### src/rtl/vga_timing_pkg.sv
// vga_timing_pkg
// Mode constants for the VGA raster timing generator and a helper that sums
// the four segments of one axis (active, front porch, sync, back porch).
// No ports; imported by the timing generator top.
package vga_timing_pkg;

   typedef struct packed {
      logic [15:0] active;
      logic [15:0] fp;
      logic [15:0] sync;
      logic [15:0] bp;
   } axis_t;

   // 640x480 @ 60 Hz, 25.175 MHz pixel rate, both syncs active-low
   localparam axis_t VGA640_H   = '{active: 16'd640, fp: 16'd16, sync: 16'd96,  bp: 16'd48};
   localparam axis_t VGA640_V   = '{active: 16'd480, fp: 16'd10, sync: 16'd2,   bp: 16'd33};
   localparam bit    VGA640_POL = 1'b0;

   // 800x600 @ 60 Hz, 40 MHz pixel rate, both syncs active-high
   localparam axis_t VGA800_H   = '{active: 16'd800, fp: 16'd40, sync: 16'd128, bp: 16'd88};
   localparam axis_t VGA800_V   = '{active: 16'd600, fp: 16'd1,  sync: 16'd4,   bp: 16'd23};
   localparam bit    VGA800_POL = 1'b1;

   function automatic int unsigned total(input int unsigned active,
                                         input int unsigned fp,
                                         input int unsigned sync,
                                         input int unsigned bp);
      return active + fp + sync + bp;
   endfunction

endpackage

### src/rtl/vga_timing_gen_if.sv
// vga_timing_if
// Raster bus between the timing generator and the pixel/pattern generators.
//   enable      : run timing (driven by the consumer side)
//   h_sync      : horizontal sync at the configured polarity
//   v_sync      : vertical sync at the configured polarity
//   h_count     : current pixel column
//   v_count     : current line
//   display_en  : coordinates are inside the visible area
//   pix_en      : coordinates changed this cycle
//   line_start  : h_count became 0 this cycle
//   frame_start : h_count and v_count both became 0 this cycle
interface vga_timing_if #(
   parameter int unsigned CNT_W = 10
);
   logic             enable;
   logic             h_sync;
   logic             v_sync;
   logic [CNT_W-1:0] h_count;
   logic [CNT_W-1:0] v_count;
   logic             display_en;
   logic             pix_en;
   logic             line_start;
   logic             frame_start;

   modport master (
      input  enable,
      output h_sync, v_sync, h_count, v_count,
      output display_en, pix_en, line_start, frame_start
   );

   modport slave (
      output enable,
      input  h_sync, v_sync, h_count, v_count,
      input  display_en, pix_en, line_start, frame_start
   );
endinterface

### src/rtl/pix_clk_div.sv
// pix_clk_div
// Pixel clock-enable divider: asserts tick once every PIX_DIV clk_in cycles
// while enable is high. Dropping enable restarts the count so the first tick
// after re-enable comes a full PIX_DIV cycles later.
//   clk_in : system clock
//   reset  : asynchronous active-low reset
//   enable : run the divider
//   tick   : combinational pixel-advance strobe
module pix_clk_div #(
   parameter int unsigned PIX_DIV = 1
) (
   input  logic clk_in,
   input  logic reset,
   input  logic enable,
   output logic tick
);

   localparam int unsigned DIV_W = (PIX_DIV > 1) ? $clog2(PIX_DIV) : 1;
   localparam logic [DIV_W-1:0] RELOAD = DIV_W'(PIX_DIV - 1);

   if (PIX_DIV < 1) begin : g_bad_div
      $fatal(1, "pix_clk_div: PIX_DIV must be at least 1");
   end

   // Down-counter of cycles remaining until the next tick; tick on zero.
   logic [DIV_W-1:0] rem_q;
   logic [DIV_W-1:0] rem_d;

   always_comb begin
      tick  = enable && (rem_q == '0);
      rem_d = rem_q;
      if (!enable || tick) begin
         rem_d = RELOAD;
      end else begin
         rem_d = rem_q - DIV_W'(1);
      end
   end

   always_ff @(posedge clk_in or negedge reset) begin
      if (!reset) begin
         rem_q <= RELOAD;
      end else begin
         rem_q <= rem_d;
      end
   end

endmodule

### src/rtl/vga_timing_gen.sv
// vga_timing_gen
// Parametrised VGA raster timing generator. Pixel rate comes from a
// clock-enable divider on clk_in. All outputs are registered and decoded
// from the next-state counts, so syncs, display_en and strobes line up with
// h_count/v_count in the same cycle.
//   clk_in : system clock
//   reset  : asynchronous active-low reset
//   bus    : raster bus (enable in; syncs, counts, enables, strobes out)
module vga_timing_gen
   import vga_timing_pkg::*;
#(
   parameter int unsigned H_ACTIVE = 640,
   parameter int unsigned H_FP     = 16,
   parameter int unsigned H_SYNC   = 96,
   parameter int unsigned H_BP     = 48,
   parameter int unsigned V_ACTIVE = 480,
   parameter int unsigned V_FP     = 10,
   parameter int unsigned V_SYNC   = 2,
   parameter int unsigned V_BP     = 33,
   parameter bit          H_POL    = 1'b0,
   parameter bit          V_POL    = 1'b0,
   parameter int unsigned PIX_DIV  = 1,
   parameter int unsigned CNT_W    = 10
) (
   input  logic          clk_in,
   input  logic          reset,
   vga_timing_if.master  bus
);

   localparam int unsigned H_TOTAL   = total(H_ACTIVE, H_FP, H_SYNC, H_BP);
   localparam int unsigned V_TOTAL   = total(V_ACTIVE, V_FP, V_SYNC, V_BP);
   localparam int unsigned H_SYNC_LO = H_ACTIVE + H_FP;
   localparam int unsigned H_SYNC_HI = H_SYNC_LO + H_SYNC;  // exclusive
   localparam int unsigned V_SYNC_LO = V_ACTIVE + V_FP;
   localparam int unsigned V_SYNC_HI = V_SYNC_LO + V_SYNC;  // exclusive
   localparam logic [CNT_W-1:0] H_LAST = CNT_W'(H_TOTAL - 1);
   localparam logic [CNT_W-1:0] V_LAST = CNT_W'(V_TOTAL - 1);

   if ((((H_TOTAL - 1) >> CNT_W) != 0) || (((V_TOTAL - 1) >> CNT_W) != 0)) begin : g_bad_cnt_w
      $fatal(1, "vga_timing_gen: CNT_W too small for H_TOTAL/V_TOTAL");
   end

   logic tick;

   pix_clk_div #(
      .PIX_DIV (PIX_DIV)
   ) u_pix_clk_div (
      .clk_in (clk_in),
      .reset  (reset),
      .enable (bus.enable),
      .tick   (tick)
   );

   logic [CNT_W-1:0] h_count_q, h_count_d;
   logic [CNT_W-1:0] v_count_q, v_count_d;
   logic             h_sync_q, h_sync_d;
   logic             v_sync_q, v_sync_d;
   logic             display_en_q, display_en_d;
   logic             pix_en_q, pix_en_d;
   logic             line_start_q, line_start_d;
   logic             frame_start_q, frame_start_d;
   logic [31:0]      h_ext;
   logic [31:0]      v_ext;

   always_comb begin
      h_count_d = h_count_q;
      v_count_d = v_count_q;
      if (tick) begin
         if (h_count_q == H_LAST) begin
            h_count_d = '0;
            v_count_d = (v_count_q == V_LAST) ? '0 : v_count_q + CNT_W'(1);
         end else begin
            h_count_d = h_count_q + CNT_W'(1);
         end
      end

      // Decode against the next counts so every output moves with them.
      // Widen first: sync window ends may sit one past the counter range.
      h_ext = 32'(h_count_d);
      v_ext = 32'(v_count_d);

      h_sync_d      = ((h_ext >= H_SYNC_LO) && (h_ext < H_SYNC_HI)) ? H_POL : ~H_POL;
      v_sync_d      = ((v_ext >= V_SYNC_LO) && (v_ext < V_SYNC_HI)) ? V_POL : ~V_POL;
      display_en_d  = (h_ext < H_ACTIVE) && (v_ext < V_ACTIVE);
      pix_en_d      = tick;
      line_start_d  = tick && (h_count_d == '0);
      frame_start_d = line_start_d && (v_count_d == '0);
   end

   always_ff @(posedge clk_in or negedge reset) begin
      if (!reset) begin
         h_count_q     <= H_LAST;
         v_count_q     <= V_LAST;
         h_sync_q      <= ~H_POL;
         v_sync_q      <= ~V_POL;
         display_en_q  <= 1'b0;
         pix_en_q      <= 1'b0;
         line_start_q  <= 1'b0;
         frame_start_q <= 1'b0;
      end else begin
         h_count_q     <= h_count_d;
         v_count_q     <= v_count_d;
         h_sync_q      <= h_sync_d;
         v_sync_q      <= v_sync_d;
         display_en_q  <= display_en_d;
         pix_en_q      <= pix_en_d;
         line_start_q  <= line_start_d;
         frame_start_q <= frame_start_d;
      end
   end

   assign bus.h_count     = h_count_q;
   assign bus.v_count     = v_count_q;
   assign bus.h_sync      = h_sync_q;
   assign bus.v_sync      = v_sync_q;
   assign bus.display_en  = display_en_q;
   assign bus.pix_en      = pix_en_q;
   assign bus.line_start  = line_start_q;
   assign bus.frame_start = frame_start_q;

endmodule

### src/flat_wrapper.sv
// flat-port wrapper written by rule: the top's interface ports become plain ports
module vga_timing_gen_flat import vga_timing_pkg::*;
#(
   parameter int unsigned H_ACTIVE = 640,
   parameter int unsigned H_FP     = 16,
   parameter int unsigned H_SYNC   = 96,
   parameter int unsigned H_BP     = 48,
   parameter int unsigned V_ACTIVE = 480,
   parameter int unsigned V_FP     = 10,
   parameter int unsigned V_SYNC   = 2,
   parameter int unsigned V_BP     = 33,
   parameter bit          H_POL    = 1'b0,
   parameter bit          V_POL    = 1'b0,
   parameter int unsigned PIX_DIV  = 1,
   parameter int unsigned CNT_W    = 10
)
  (clk_in, reset, bus_enable, bus_h_sync, bus_v_sync, bus_h_count, bus_v_count, bus_display_en, bus_pix_en, bus_line_start, bus_frame_start);
  vga_timing_if #(.CNT_W(CNT_W)) bus_i ();
  input  logic clk_in;
  input  logic reset;
  input wire logic [$bits(bus_i.enable)-1:0] bus_enable;
  output wire logic [$bits(bus_i.h_sync)-1:0] bus_h_sync;
  output wire logic [$bits(bus_i.v_sync)-1:0] bus_v_sync;
  output wire logic [$bits(bus_i.h_count)-1:0] bus_h_count;
  output wire logic [$bits(bus_i.v_count)-1:0] bus_v_count;
  output wire logic [$bits(bus_i.display_en)-1:0] bus_display_en;
  output wire logic [$bits(bus_i.pix_en)-1:0] bus_pix_en;
  output wire logic [$bits(bus_i.line_start)-1:0] bus_line_start;
  output wire logic [$bits(bus_i.frame_start)-1:0] bus_frame_start;
  assign bus_i.enable = bus_enable;
  assign bus_h_sync = bus_i.h_sync;
  assign bus_v_sync = bus_i.v_sync;
  assign bus_h_count = bus_i.h_count;
  assign bus_v_count = bus_i.v_count;
  assign bus_display_en = bus_i.display_en;
  assign bus_pix_en = bus_i.pix_en;
  assign bus_line_start = bus_i.line_start;
  assign bus_frame_start = bus_i.frame_start;
  vga_timing_gen #(.H_ACTIVE(H_ACTIVE), .H_FP(H_FP), .H_SYNC(H_SYNC), .H_BP(H_BP), .V_ACTIVE(V_ACTIVE), .V_FP(V_FP), .V_SYNC(V_SYNC), .V_BP(V_BP), .H_POL(H_POL), .V_POL(V_POL), .PIX_DIV(PIX_DIV), .CNT_W(CNT_W)) u_core (.clk_in(clk_in), .reset(reset), .bus(bus_i));
endmodule
### config.mk
export PLATFORM = ihp-sg13g2
export DESIGN_NAME = vga_timing_gen_flat
export DESIGN_NICKNAME = d
export VERILOG_FILES = /design/src/rtl/vga_timing_pkg.sv /design/src/rtl/vga_timing_gen_if.sv /design/src/rtl/pix_clk_div.sv /design/src/rtl/vga_timing_gen.sv /design/src/flat_wrapper.sv
export SDC_FILE = /design/constraint.sdc
export NUM_CORES = 1
export LEC_CHECK = 0
export BUFFER_PORTS_ARGS = -buffer_cell sg13g2_buf_4
export CAP_MARGIN = 20
export CORE_MARGIN = 30
export CORE_UTILIZATION = 50
export CTS_CLUSTER_DIAMETER = 150
export DETAILED_ROUTE_END_ITERATION = 12
export PLACE_DENSITY = 0.72
export REMOVE_ABC_BUFFERS = 1
export SETUP_SLACK_MARGIN = 0.3
export SLEW_MARGIN = 20
export SYNTH_ARGS = -nofsm -noshare
export SYNTH_HDL_FRONTEND = slang
export SYNTH_SLANG_ARGS = --single-unit
### constraint.sdc
create_clock -name clk_in -period 2.65 [get_ports clk_in]
set_input_delay 0 -clock clk_in [delete_from_list [all_inputs] [get_ports clk_in]]
set_output_delay 0 -clock clk_in [all_outputs]
set_load 0.005 [all_outputs]
### ihp-sg13g2_excerpts/config.mk
# From ihp-sg13g2/config.mk (excerpt)
# A value set with ?= is a default, which the design's own settings replace.
export DONT_USE_CELLS += \
sg13g2_lgcp_1 \
sg13g2_sighold \
sg13g2_slgcp_1 \
sg13g2_dfrbp_2
export IO_PLACER_V ?= Metal2
export IO_PLACER_H ?= Metal3
export CORE_MARGIN ?= 17.5
export PLACE_DENSITY ?= 0.65
export MIN_ROUTING_LAYER    ?= Metal2
export MAX_ROUTING_LAYER    ?= Metal5
### ihp-sg13g2_excerpts/tech.lef
# From ihp-sg13g2/lef/sg13g2_tech.lef (excerpt)
LAYER Metal2
  TYPE ROUTING ;
  DIRECTION VERTICAL ;
  PITCH 0.48 ;
  WIDTH 0.20 ;
END Metal2
LAYER Metal3
  TYPE ROUTING ;
  DIRECTION HORIZONTAL ;
  PITCH 0.42 ;
  WIDTH 0.20 ;
END Metal3
LAYER Metal4
  TYPE ROUTING ;
  DIRECTION VERTICAL ;
  PITCH 0.48 ;
  WIDTH 0.20 ;
END Metal4
LAYER Metal5
  TYPE ROUTING ;
  DIRECTION HORIZONTAL ;
  PITCH 0.42 ;
  WIDTH 0.20 ;
END Metal5
# From ihp-sg13g2/lef/sg13g2_stdcell.lef (excerpt)
SITE CoreSite
  CLASS CORE ;
  SIZE 0.48 BY 3.78 ;
END CoreSite
### ihp-sg13g2_excerpts/setRC.tcl
# From ihp-sg13g2/setRC.tcl (excerpt)
# Resistance in kohm and capacitance in pF, per um of wire. Final timing uses extracted values instead.
set_layer_rc -layer Metal2 -resistance 2.53519E-03 -capacitance 1.69121E-04
set_layer_rc -layer Metal3 -resistance 1.54329E-03 -capacitance 1.82832E-04
set_layer_rc -layer Metal4 -resistance 6.31424E-04 -capacitance 1.66454E-04
set_layer_rc -layer Metal5 -resistance 6.84051E-04 -capacitance 8.57431E-05
set_wire_rc -signal -resistance 2.07259E-03 -capacitance 1.73072E-04
set_wire_rc -clock -resistance 2.48603E-03 -capacitance 1.44812E-04
### ihp-sg13g2_excerpts/cells.lib
/* Parts of the Liberty data used for synthesis and timing (excerpt, values as in the source).
   Cells: for some kinds of gate, the type with the most instances after synthesis. It also covers
   part of the worst setup path after layout. Delay tables are given for some arcs of that path. Of
   an arc's conditions, only those that set its delay on the path are kept. The other tables are
   samples, cut to their first index points. Everything else is left out. */
/* ihp-sg13g2/lib/sg13g2_stdcell_typ_1p20V_25C.lib */
library (sg13g2_stdcell_typ_1p20V_25C) {
  delay_model : table_lookup;
  capacitive_load_unit (1,pf);
  leakage_power_unit : "1pW";
  time_unit : "1ns";
  voltage_unit : "1V";
  nom_temperature : 25;
  nom_voltage : 1.2;
  operating_conditions (sg13g2_stdcell_typ_1p20V_25C) {
    process : 1;
    temperature : 25;
    voltage : 1.2;
  }
  lu_table_template (TIMING_DELAY_7x7ds1) {
    variable_1 : input_net_transition;
    variable_2 : total_output_net_capacitance;
  }
  power_lut_template (passive_POWER_7x1ds1) {
    variable_1 : input_transition_time;
  }
  cell (sg13g2_a221oi_1) {
    area : 14.5152;
    pin (Y) {
      direction : "output";
      function : "!((A1*A2)+(B1*B2)+C1)";
      timing () {
        related_pin : "A2";
        timing_sense : negative_unate;
        timing_type : combinational;
        when : "(A1 * B1 * !B2 * !C1)";
        cell_rise (TIMING_DELAY_7x7ds1) {
          index_1 ("0.0186, 0.0966, 0.174, 0.3294, 0.6408, 1.263, 2.5074");
          index_2 ("0.001, 0.0234, 0.039, 0.0648, 0.108, 0.18, 0.3");
          values ( \
            "0.118621, 0.318279, 0.455509, 0.682144, 1.06126, 1.69295, 2.74547", \
            "0.148888, 0.349803, 0.48724, 0.714417, 1.09371, 1.72585, 2.77782", \
            "0.16945, 0.373222, 0.510878, 0.738071, 1.11769, 1.74922, 2.80309", \
            "0.200227, 0.415539, 0.554807, 0.782205, 1.16219, 1.79458, 2.84683", \
            "0.241427, 0.486626, 0.633852, 0.867223, 1.24912, 1.88153, 2.93511", \
            "0.2868, 0.592015, 0.759565, 1.01333, 1.41199, 2.05194, 3.10514", \
            "0.339234, 0.742133, 0.949066, 1.24206, 1.68704, 2.36914, 3.44898" \
          );
        }
      }
    }
    pin (A1) {
      direction : "input";
      capacitance : 0.00296655;
    }
    pin (A2) {
      direction : "input";
      capacitance : 0.00300247;
    }
    pin (B1) {
      direction : "input";
      capacitance : 0.00292453;
    }
    pin (B2) {
      direction : "input";
      capacitance : 0.00302059;
    }
    pin (C1) {
      direction : "input";
      capacitance : 0.0028559;
    }
  }
  cell (sg13g2_dfrbpq_1) {
    area : 48.9888;
    cell_leakage_power : 510.516;
    pin (Q) {
      direction : "output";
      function : "IQ";
    }
    pin (CLK) {
      direction : "input";
      capacitance : 0.00276968;
      internal_power () {
        rise_power (passive_POWER_7x1ds1) {
          index_1 ("0.0186, 0.0966");
          values ( \
            "0.0110468, 0.0106605" \
          );
        }
      }
    }
    pin (D) {
      direction : "input";
      capacitance : 0.00141962;
    }
    pin (RESET_B) {
      direction : "input";
      capacitance : 0.00508666;
    }
    ff (IQ,IQN) {
      clear : "RESET_B'";
      clocked_on : "CLK";
      next_state : "D";
    }
  }
  cell (sg13g2_inv_1) {
    area : 5.4432;
    cell_leakage_power : 63.0032;
    pin (Y) {
      direction : "output";
      function : "!(A)";
    }
    pin (A) {
      direction : "input";
      capacitance : 0.00286745;
    }
  }
  cell (sg13g2_nand2_1) {
    area : 7.2576;
    cell_leakage_power : 81.2456;
    pin (Y) {
      direction : "output";
      function : "!(A*B)";
    }
    pin (A) {
      direction : "input";
      capacitance : 0.00288593;
    }
    pin (B) {
      direction : "input";
      capacitance : 0.00297812;
    }
  }
  cell (sg13g2_nand2_2) {
    area : 10.8864;
    pin (Y) {
      direction : "output";
      function : "!(A*B)";
      timing () {
        related_pin : "B";
        timing_sense : negative_unate;
        timing_type : combinational;
        cell_fall (TIMING_DELAY_7x7ds1) {
          index_1 ("0.0186, 0.0966, 0.174, 0.3294, 0.6408, 1.263, 2.5074");
          index_2 ("0.001, 0.0468, 0.078, 0.1296, 0.216, 0.36, 0.6");
          values ( \
            "0.0335398, 0.133185, 0.199677, 0.309473, 0.493418, 0.799786, 1.31017", \
            "0.0573555, 0.170153, 0.237361, 0.347459, 0.53152, 0.838136, 1.34871", \
            "0.0707263, 0.201703, 0.271956, 0.383336, 0.567648, 0.874229, 1.38559", \
            "0.0874377, 0.253501, 0.332187, 0.450887, 0.638709, 0.946017, 1.45676", \
            "0.109149, 0.33448, 0.431088, 0.567201, 0.771483, 1.08904, 1.60204", \
            "0.141235, 0.454795, 0.580609, 0.752435, 0.993675, 1.34648, 1.8855", \
            "0.190172, 0.620193, 0.797667, 1.02807, 1.33693, 1.76615, 2.37824" \
          );
        }
      }
    }
    pin (A) {
      direction : "input";
      capacitance : 0.00559162;
    }
    pin (B) {
      direction : "input";
      capacitance : 0.00571313;
    }
  }
  cell (sg13g2_o21ai_1) {
    area : 9.072;
    cell_leakage_power : 126.64;
    pin (Y) {
      direction : "output";
      function : "!((A1+A2)*B1)";
    }
    pin (A1) {
      direction : "input";
      capacitance : 0.00337155;
    }
    pin (A2) {
      direction : "input";
      capacitance : 0.0033406;
    }
    pin (B1) {
      direction : "input";
      capacitance : 0.00320963;
    }
  }
  cell (sg13g2_xnor2_1) {
    area : 14.5152;
    cell_leakage_power : 194.767;
    pin (Y) {
      direction : "output";
      function : "!(A^B)";
    }
    pin (A) {
      direction : "input";
      capacitance : 0.00562179;
    }
    pin (B) {
      direction : "input";
      capacitance : 0.00508831;
    }
  }
}
## After elaboration in Yosys (flattened, before gate mapping)

Index checks and enable logic that the tools add are counted.

- Register bits: 27
- Latch bits: 0
- RAM bits: 0
- ROM bits: 0
- Output and inout bits: 26
- Word-level logic and storage cells: 39
- Memories: 0

- Add/sub/neg operators: 3
- Multiply operators: 0
- Div/mod/pow operators: 0
- Order comparisons: 6
- Equal/unequal tests: 2
- Shifts and indexed selects: 0
- Muxes and demuxes: 8
- Bitwise operators: 1
- Reduce and logical (&&, ||, !) cells: 10

Operators with widths:

| kind | number |
|---|---|
| $mux 10 | 5 |
| $add 10x1->10 const B | 2 |
| $eq 10x10->1 const B | 2 |
| $logic_not 10->1 | 2 |
| $lt 10x10->1 const B | 2 |
| $lt 10x9->1 const B | 2 |
| $ge 10x10->1 const B | 1 |
| $ge 10x9->1 const B | 1 |
| $logic_and 1x1->1 | 6 |
| $mux 1 | 3 |
| $logic_not 1->1 | 1 |
| $logic_or 1x1->1 | 1 |
| $not 1->1 | 1 |
| $sub 1x1->1 const B | 1 |

## Logic depth before layout (Yosys ltp)

- Depth in word-level cells: 7
- Gate-level depth with buffers: 7

## Hierarchy

From an unflattened synthesis, not the netlist that was laid out.

- Cell total of the unflattened synthesis: 137
- Area total of the unflattened synthesis: 2465.8 sq um

By module, submodules not included:

| module | instances | cells each | area each (sq um) |
|---|---|---|---|
| vga_timing_gen | 1 | 136 | 2458.5 |
| pix_clk_div | 1 | 1 | 7.3 |

## Least setup slack after synthesis

No wires, ideal clock.

- Path kind: register -> register
- Start: register u_core.h_count_q[0], in the netlist u_core.bus.h_count[0]
- End: register u_core.v_sync_q, in the netlist u_core.bus.v_sync
- Data arrival time: 1225 ps
- Required time: 2515 ps
- Path slack: 1290 ps
- Stages on the path, launching flop included: 7
- Clock period less this slack: 1360 ps
- Cells stage by stage: dfrbpq_1 -> nand2b_2 -> nor4_2 -> nand2_2 -> a221oi_1 -> nand4_1 -> nor4_2

- Word-level cells in the longest chain between the ends: 6

RTL lines:

| element | line | RTL |
|---|---|---|
| from (decl) | vga_timing_gen.sv:54 | `logic [CNT_W-1:0] h_count_q, h_count_d;` |
| from (signal assigned) | vga_timing_gen.sv:101 | `h_count_q <= h_count_d;` |
| $eq 10x10->1 * | vga_timing_gen.sv:69 | `if (h_count_q == H_LAST) begin` |
| $mux 10 * | vga_timing_gen.sv:69 |  |
| $mux 10 * | vga_timing_gen.sv:68 | `if (tick) begin` |
| $ge 10x9->1 or $lt 10x9->1 (tied branches) | vga_timing_gen.sv:83 | `v_sync_d = ((v_ext >= V_SYNC_LO) && (v_ext < V_SYNC_HI)) ? V_POL : ~V_POL;` |
| $logic_and 1x1->1 * | vga_timing_gen.sv:83 |  |
| $mux 1 * | vga_timing_gen.sv:83 |  |
| to (signal assigned) | vga_timing_gen.sv:95 | `v_sync_q <= ~V_POL;` |
| to (signal assigned) | vga_timing_gen.sv:104 | `v_sync_q <= v_sync_d;` |
| to (decl) | vga_timing_gen.sv:57 | `logic v_sync_q, v_sync_d;` |

Every way passes the cells marked *; elsewhere a longest branch is shown, timed or not.

## Final worst setup path

- Start: register u_core.h_count_q[6], in the netlist u_core.bus.h_count[6]
- End: register u_core.v_sync_q, in the netlist u_core.bus.v_sync

Same word-level chain as after synthesis.

## Use of the excerpt's cells after synthesis

Cells by type:

| cell | number | area (sq um) |
|---|---|---|
| dfrbpq_1 | 26 | 1273.7 |
| inv_1 | 20 | 108.9 |
| o21ai_1 | 11 | 99.8 |
| nand2_1 | 10 | 72.6 |
| xnor2_1 | 8 | 116.1 |
| a221oi_1 | 1 | 14.5 |
| nand2_2 | 1 | 10.9 |
| other types (20) | 65 | 691.2 |
| all cells | 142 | 2387.7 |

## Worst setup path after layout, arc by arc

With extracted wires. A load is pins plus wire; the timer also models wire resistance, so a delay can differ from the table's value at that load.

- Path kind: register -> register
- Clock arrival at the launching flip-flop: 0.2165 ns

Arc by arc:

| cell | pins | edge in and out | input wire delay (ns) | input transition (ns) | load (pF) | cell delay (ns) |
|---|---|---|---|---|---|---|
| dfrbpq_1 | CLK -> Q | rise -> fall | 0.0000 | 0.0814 | 0.0355 | 0.2662 |
| or2_1 | A -> X | fall -> fall | 0.0001 | 0.1140 | 0.0123 | 0.1599 |
| nor4_1 | D -> Y | fall -> rise | 0.0002 | 0.0549 | 0.0146 | 0.2470 |
| nand2_2 | B -> Y | rise -> fall | 0.0001 | 0.2936 | 0.0240 | 0.1627 |
| a221oi_1 | A2 -> Y | fall -> rise | 0.0002 | 0.1146 | 0.0086 | 0.2218 |
| nand4_1 | D -> Y | rise -> fall | 0.0001 | 0.1727 | 0.0109 | 0.2085 |
| nor4_2 | A -> Y | fall -> rise | 0.0001 | 0.1571 | 0.0036 | 0.1652 |

- Data arrival time: 1.6487 ns
- Required time: 2.7230 ns
- Path slack: 1.0743 ns

==> impl_results.md <==
* Outcome: finished clean
* Final setup fails at 0
* CTS clk-pin slew, worst paths at 0.08 ns
* Worst setup endpoint: u_core.bus.v_sync
* CTS tree: done
* Worst setup SP type: flop
* Crit path DAT at 1.65 ns
* Worst setup startpoint: u_core.bus.h_count[6]
* Synth top cells by count: dfrbpq_1 (26), inv_1 (20), o21ai_1 (11)
* R2R depth at 6
* Die footprint at 16700 um2
* Pins over their slew limit at 0
* Syn avg cell area at 16.8 um2
* Placed Cells at 174
* CORE AREA at 4670 um2
* Seq/Total Area, Yosys at 53.3%
* Final period util at 59.5%
* Drt first pass iters at 4
* WL per Instance at 26.8 um
* First-pass GRT wire length at 7700 um
* Worst reg2reg startpoint: u_core.bus.h_count[6]
* Top_reg_cell synth: dfrbpq_1
* Initial antenna violation count at 0
* R2R setup slack at 1.07 ns
* Metal3 WL at 2070 um
* Iteration-0 DRC Markers at 79
* Via-per-instance ratio at 6.51
* Ports at 29
* Unique masters post-synth at 27
* RSZ-0062 raised after global routing: no
* Post-Route WL at 4900 um
* R2R Path End: u_core.bus.v_sync
* Metal4 wire len at 118 um
* Cells after Synth at 142
* Critical path class: reg2reg
* Global Route Usage Sum at 4.29%
* Detail Route Antenna Nets at 0
* CP max FO at 8
* Post-layout util at 62.4%
* Ranking of synthesized cells by area: dfrbpq_1 (53%), xnor2_1 (4.9%), inv_1 (4.6%)
* Share of the synthesized area in the top cell type at 53.3%
* Via Count at 1192
* # rows at 18
* Clock Skew at 0.0117 ns
* H-tree levels at 2
* Fillers at 260
* Tap cells at 0
* Max-fanout violation count at 0
* Yosys top cell by area: dfrbpq_1
* Worst skew pair latency at 0.22 ns
* Most numerous cell in the Yosys netlist: dfrbpq_1
* Area delta synth->final at 22.0%
* CTS Root Cell: buf_2
* CP Data Required Time at 2.72 ns
* Peak supply drop at 5.22 mV
* IO Port Bufs at 28
* Fin crit period at 1.58 ns
* Largest net degree at the start of global routing at 9
* Pre-CTS WS at 1.11 ns
* Die height at 129 um
* Initial Util at 51.1%
* CTS sink cnt at 26
* Worst-case clock buffer depth at 2
* Antenna diodes at 0
* Drt drc at 0
* Worst setup EP type: flop
* Synth warn at 1
* PnR worst setup slack at 1.07 ns
* Max layer used: Metal4
* DP HPWL at 3990 um
* Layout cell share with drive strength beyond 1 at 20.8%
* Slew headroom at 85.6%
* Die width at 129 um
* GP Congestion at 0.509
* HP Start: bus_enable
* Cell Area, Synth at 2390 um2
* Finished Layout Cells at 183
* Max-cap violation count at 0
* Leakage at 0.123 uW
* Remaining Overflow, GRT at 0
* Vias in the first global route at 1144
* Setup TNS at 0 ns
* Hold Crit Class: in2reg
* Worst Tran Pin Value at 0.361 ns
* Total CTS buffers at 5
* Fin nets at 186
* WL Metal2 at 2710 um
* Hold slack at 0.269 ns
* Pwr Density at 337 nW/um2
* Flops & latches, synth at 26
* Max Fclk at 635 MHz
* Final hold vios at 0
-- cell type report --
cell class              instances  area (um2)  share of cell area (%)
inverters                      20         109                    3.74
clock buffers                   5        45.4                    1.56
clock inverters                 2        10.9                   0.374
multi-input cells              94         991                    34.0
repair buffers                 36         483                    16.6
flip-flops and latches         26        1270                    43.7
-- where the power goes --
part	switching, uW	internal, uW	total [uW]
Sequential	47.0	595	642
Clock	80.8	40.2	121
Combinational	108	109	217
-- worst min-delay path by stage --
stage,to,slack (ns),cells after the start
after CTS,u_core.bus.pix_en,0.26,2
final,u_core.bus.pix_en,0.27,2
after global placement,u_core.bus.pix_en,0.11,1
after global routing,u_core.bus.pix_en,0.25,2
after floorplan,u_core.bus.pix_en,0.03,0
after detailed placement,u_core.bus.pix_en,0.11,1
-- cells in the final DEF (no fill, tap or decap) --
cell | netlist | final
buf_4 | 0 | 28
dfrbpq_1 | 26 | 26
inv_1 | 20 | 22
o21ai_1 | 11 | 11
nand2_1 | 10 | 10
xnor2_1 | 8 | 8
nor4_1 | 8 | 8
nand3_1 | 8 | 8
nor2_1 | 7 | 7
nand4_1 | 7 | 7
buf_1 | 2 | 6
and2_1 | 5 | 5
nor3_1 | 5 | 5
buf_2 | 0 | 5
xor2_1 | 4 | 4
a21oi_1 | 3 | 3
or2_1 | 2 | 2
nor4_2 | 2 | 2
a21o_1 | 2 | 2
and3_1 | 2 | 2
a22oi_1 | 2 | 2
dlygate4sd3_1 | 0 | 2
nand2b_2 | 1 | 1
nor2b_1 | 1 | 1
nand2_2 | 1 | 1
nand3b_1 | 1 | 1
a221oi_1 | 1 | 1
or3_1 | 1 | 1
or4_2 | 1 | 1
and4_1 | 1 | 1
-- what timing repair did --
| item | 4_1_cts | 5_1_grt |
|---|---|---|
| gates resized for setup | 0 | 0 |
| hold buffers | 2 | 0 |
| hold endpoints to repair | 6 | 0 |
| setup buffers | 0 | 0 |
-- metal layers --
layer / vias to the layer above / global-route usage (%)
Metal1: 590 / -
Metal5: - / 0
Metal4: 0 / 0
Metal2: 567 / 11.2
Metal3: 35 / 6.50
-- kinds of logic after synthesis --
group,Yosys count,synth area share [%]
simple gates,63,26.3
flops,26,53.3
buf+inv,22,5.17
xor+xnor,12,7.30
compound gates,19,7.90
-- flip-flops by register name (all words and copies together), names as in the netlist --
| register | cells |
|---|---|
| u_core.bus.v_sync | 1 |
| u_core.bus.line_start | 1 |
| u_core.bus.display_en | 1 |
| u_core.bus.h_count | 10 |
| u_core.bus.v_count | 10 |
| u_core.bus.h_sync | 1 |
| u_core.bus.frame_start | 1 |
| u_core.bus.pix_en | 1 |
-- critical path, stage by stage (launching register included) --
cell,delay [ns]
dfrbpq_1,0.27
or2_1,0.16
nor4_1,0.25
nand2_2,0.16
a221oi_1,0.22
nand4_1,0.21
nor4_2,0.17
-- stage by stage --
| stage | total power (uW) | instance area (um2) |
|---|---|---|
| finish | 980 | 2910 |
| global route | 1020 | 2910 |
| CTS | 986 | 2910 |
| detailed placement | 869 | 2820 |
| global placement | 856 | 2820 |
| floorplan | 746 | 2370 |
(Power assumes the default switching activity.)
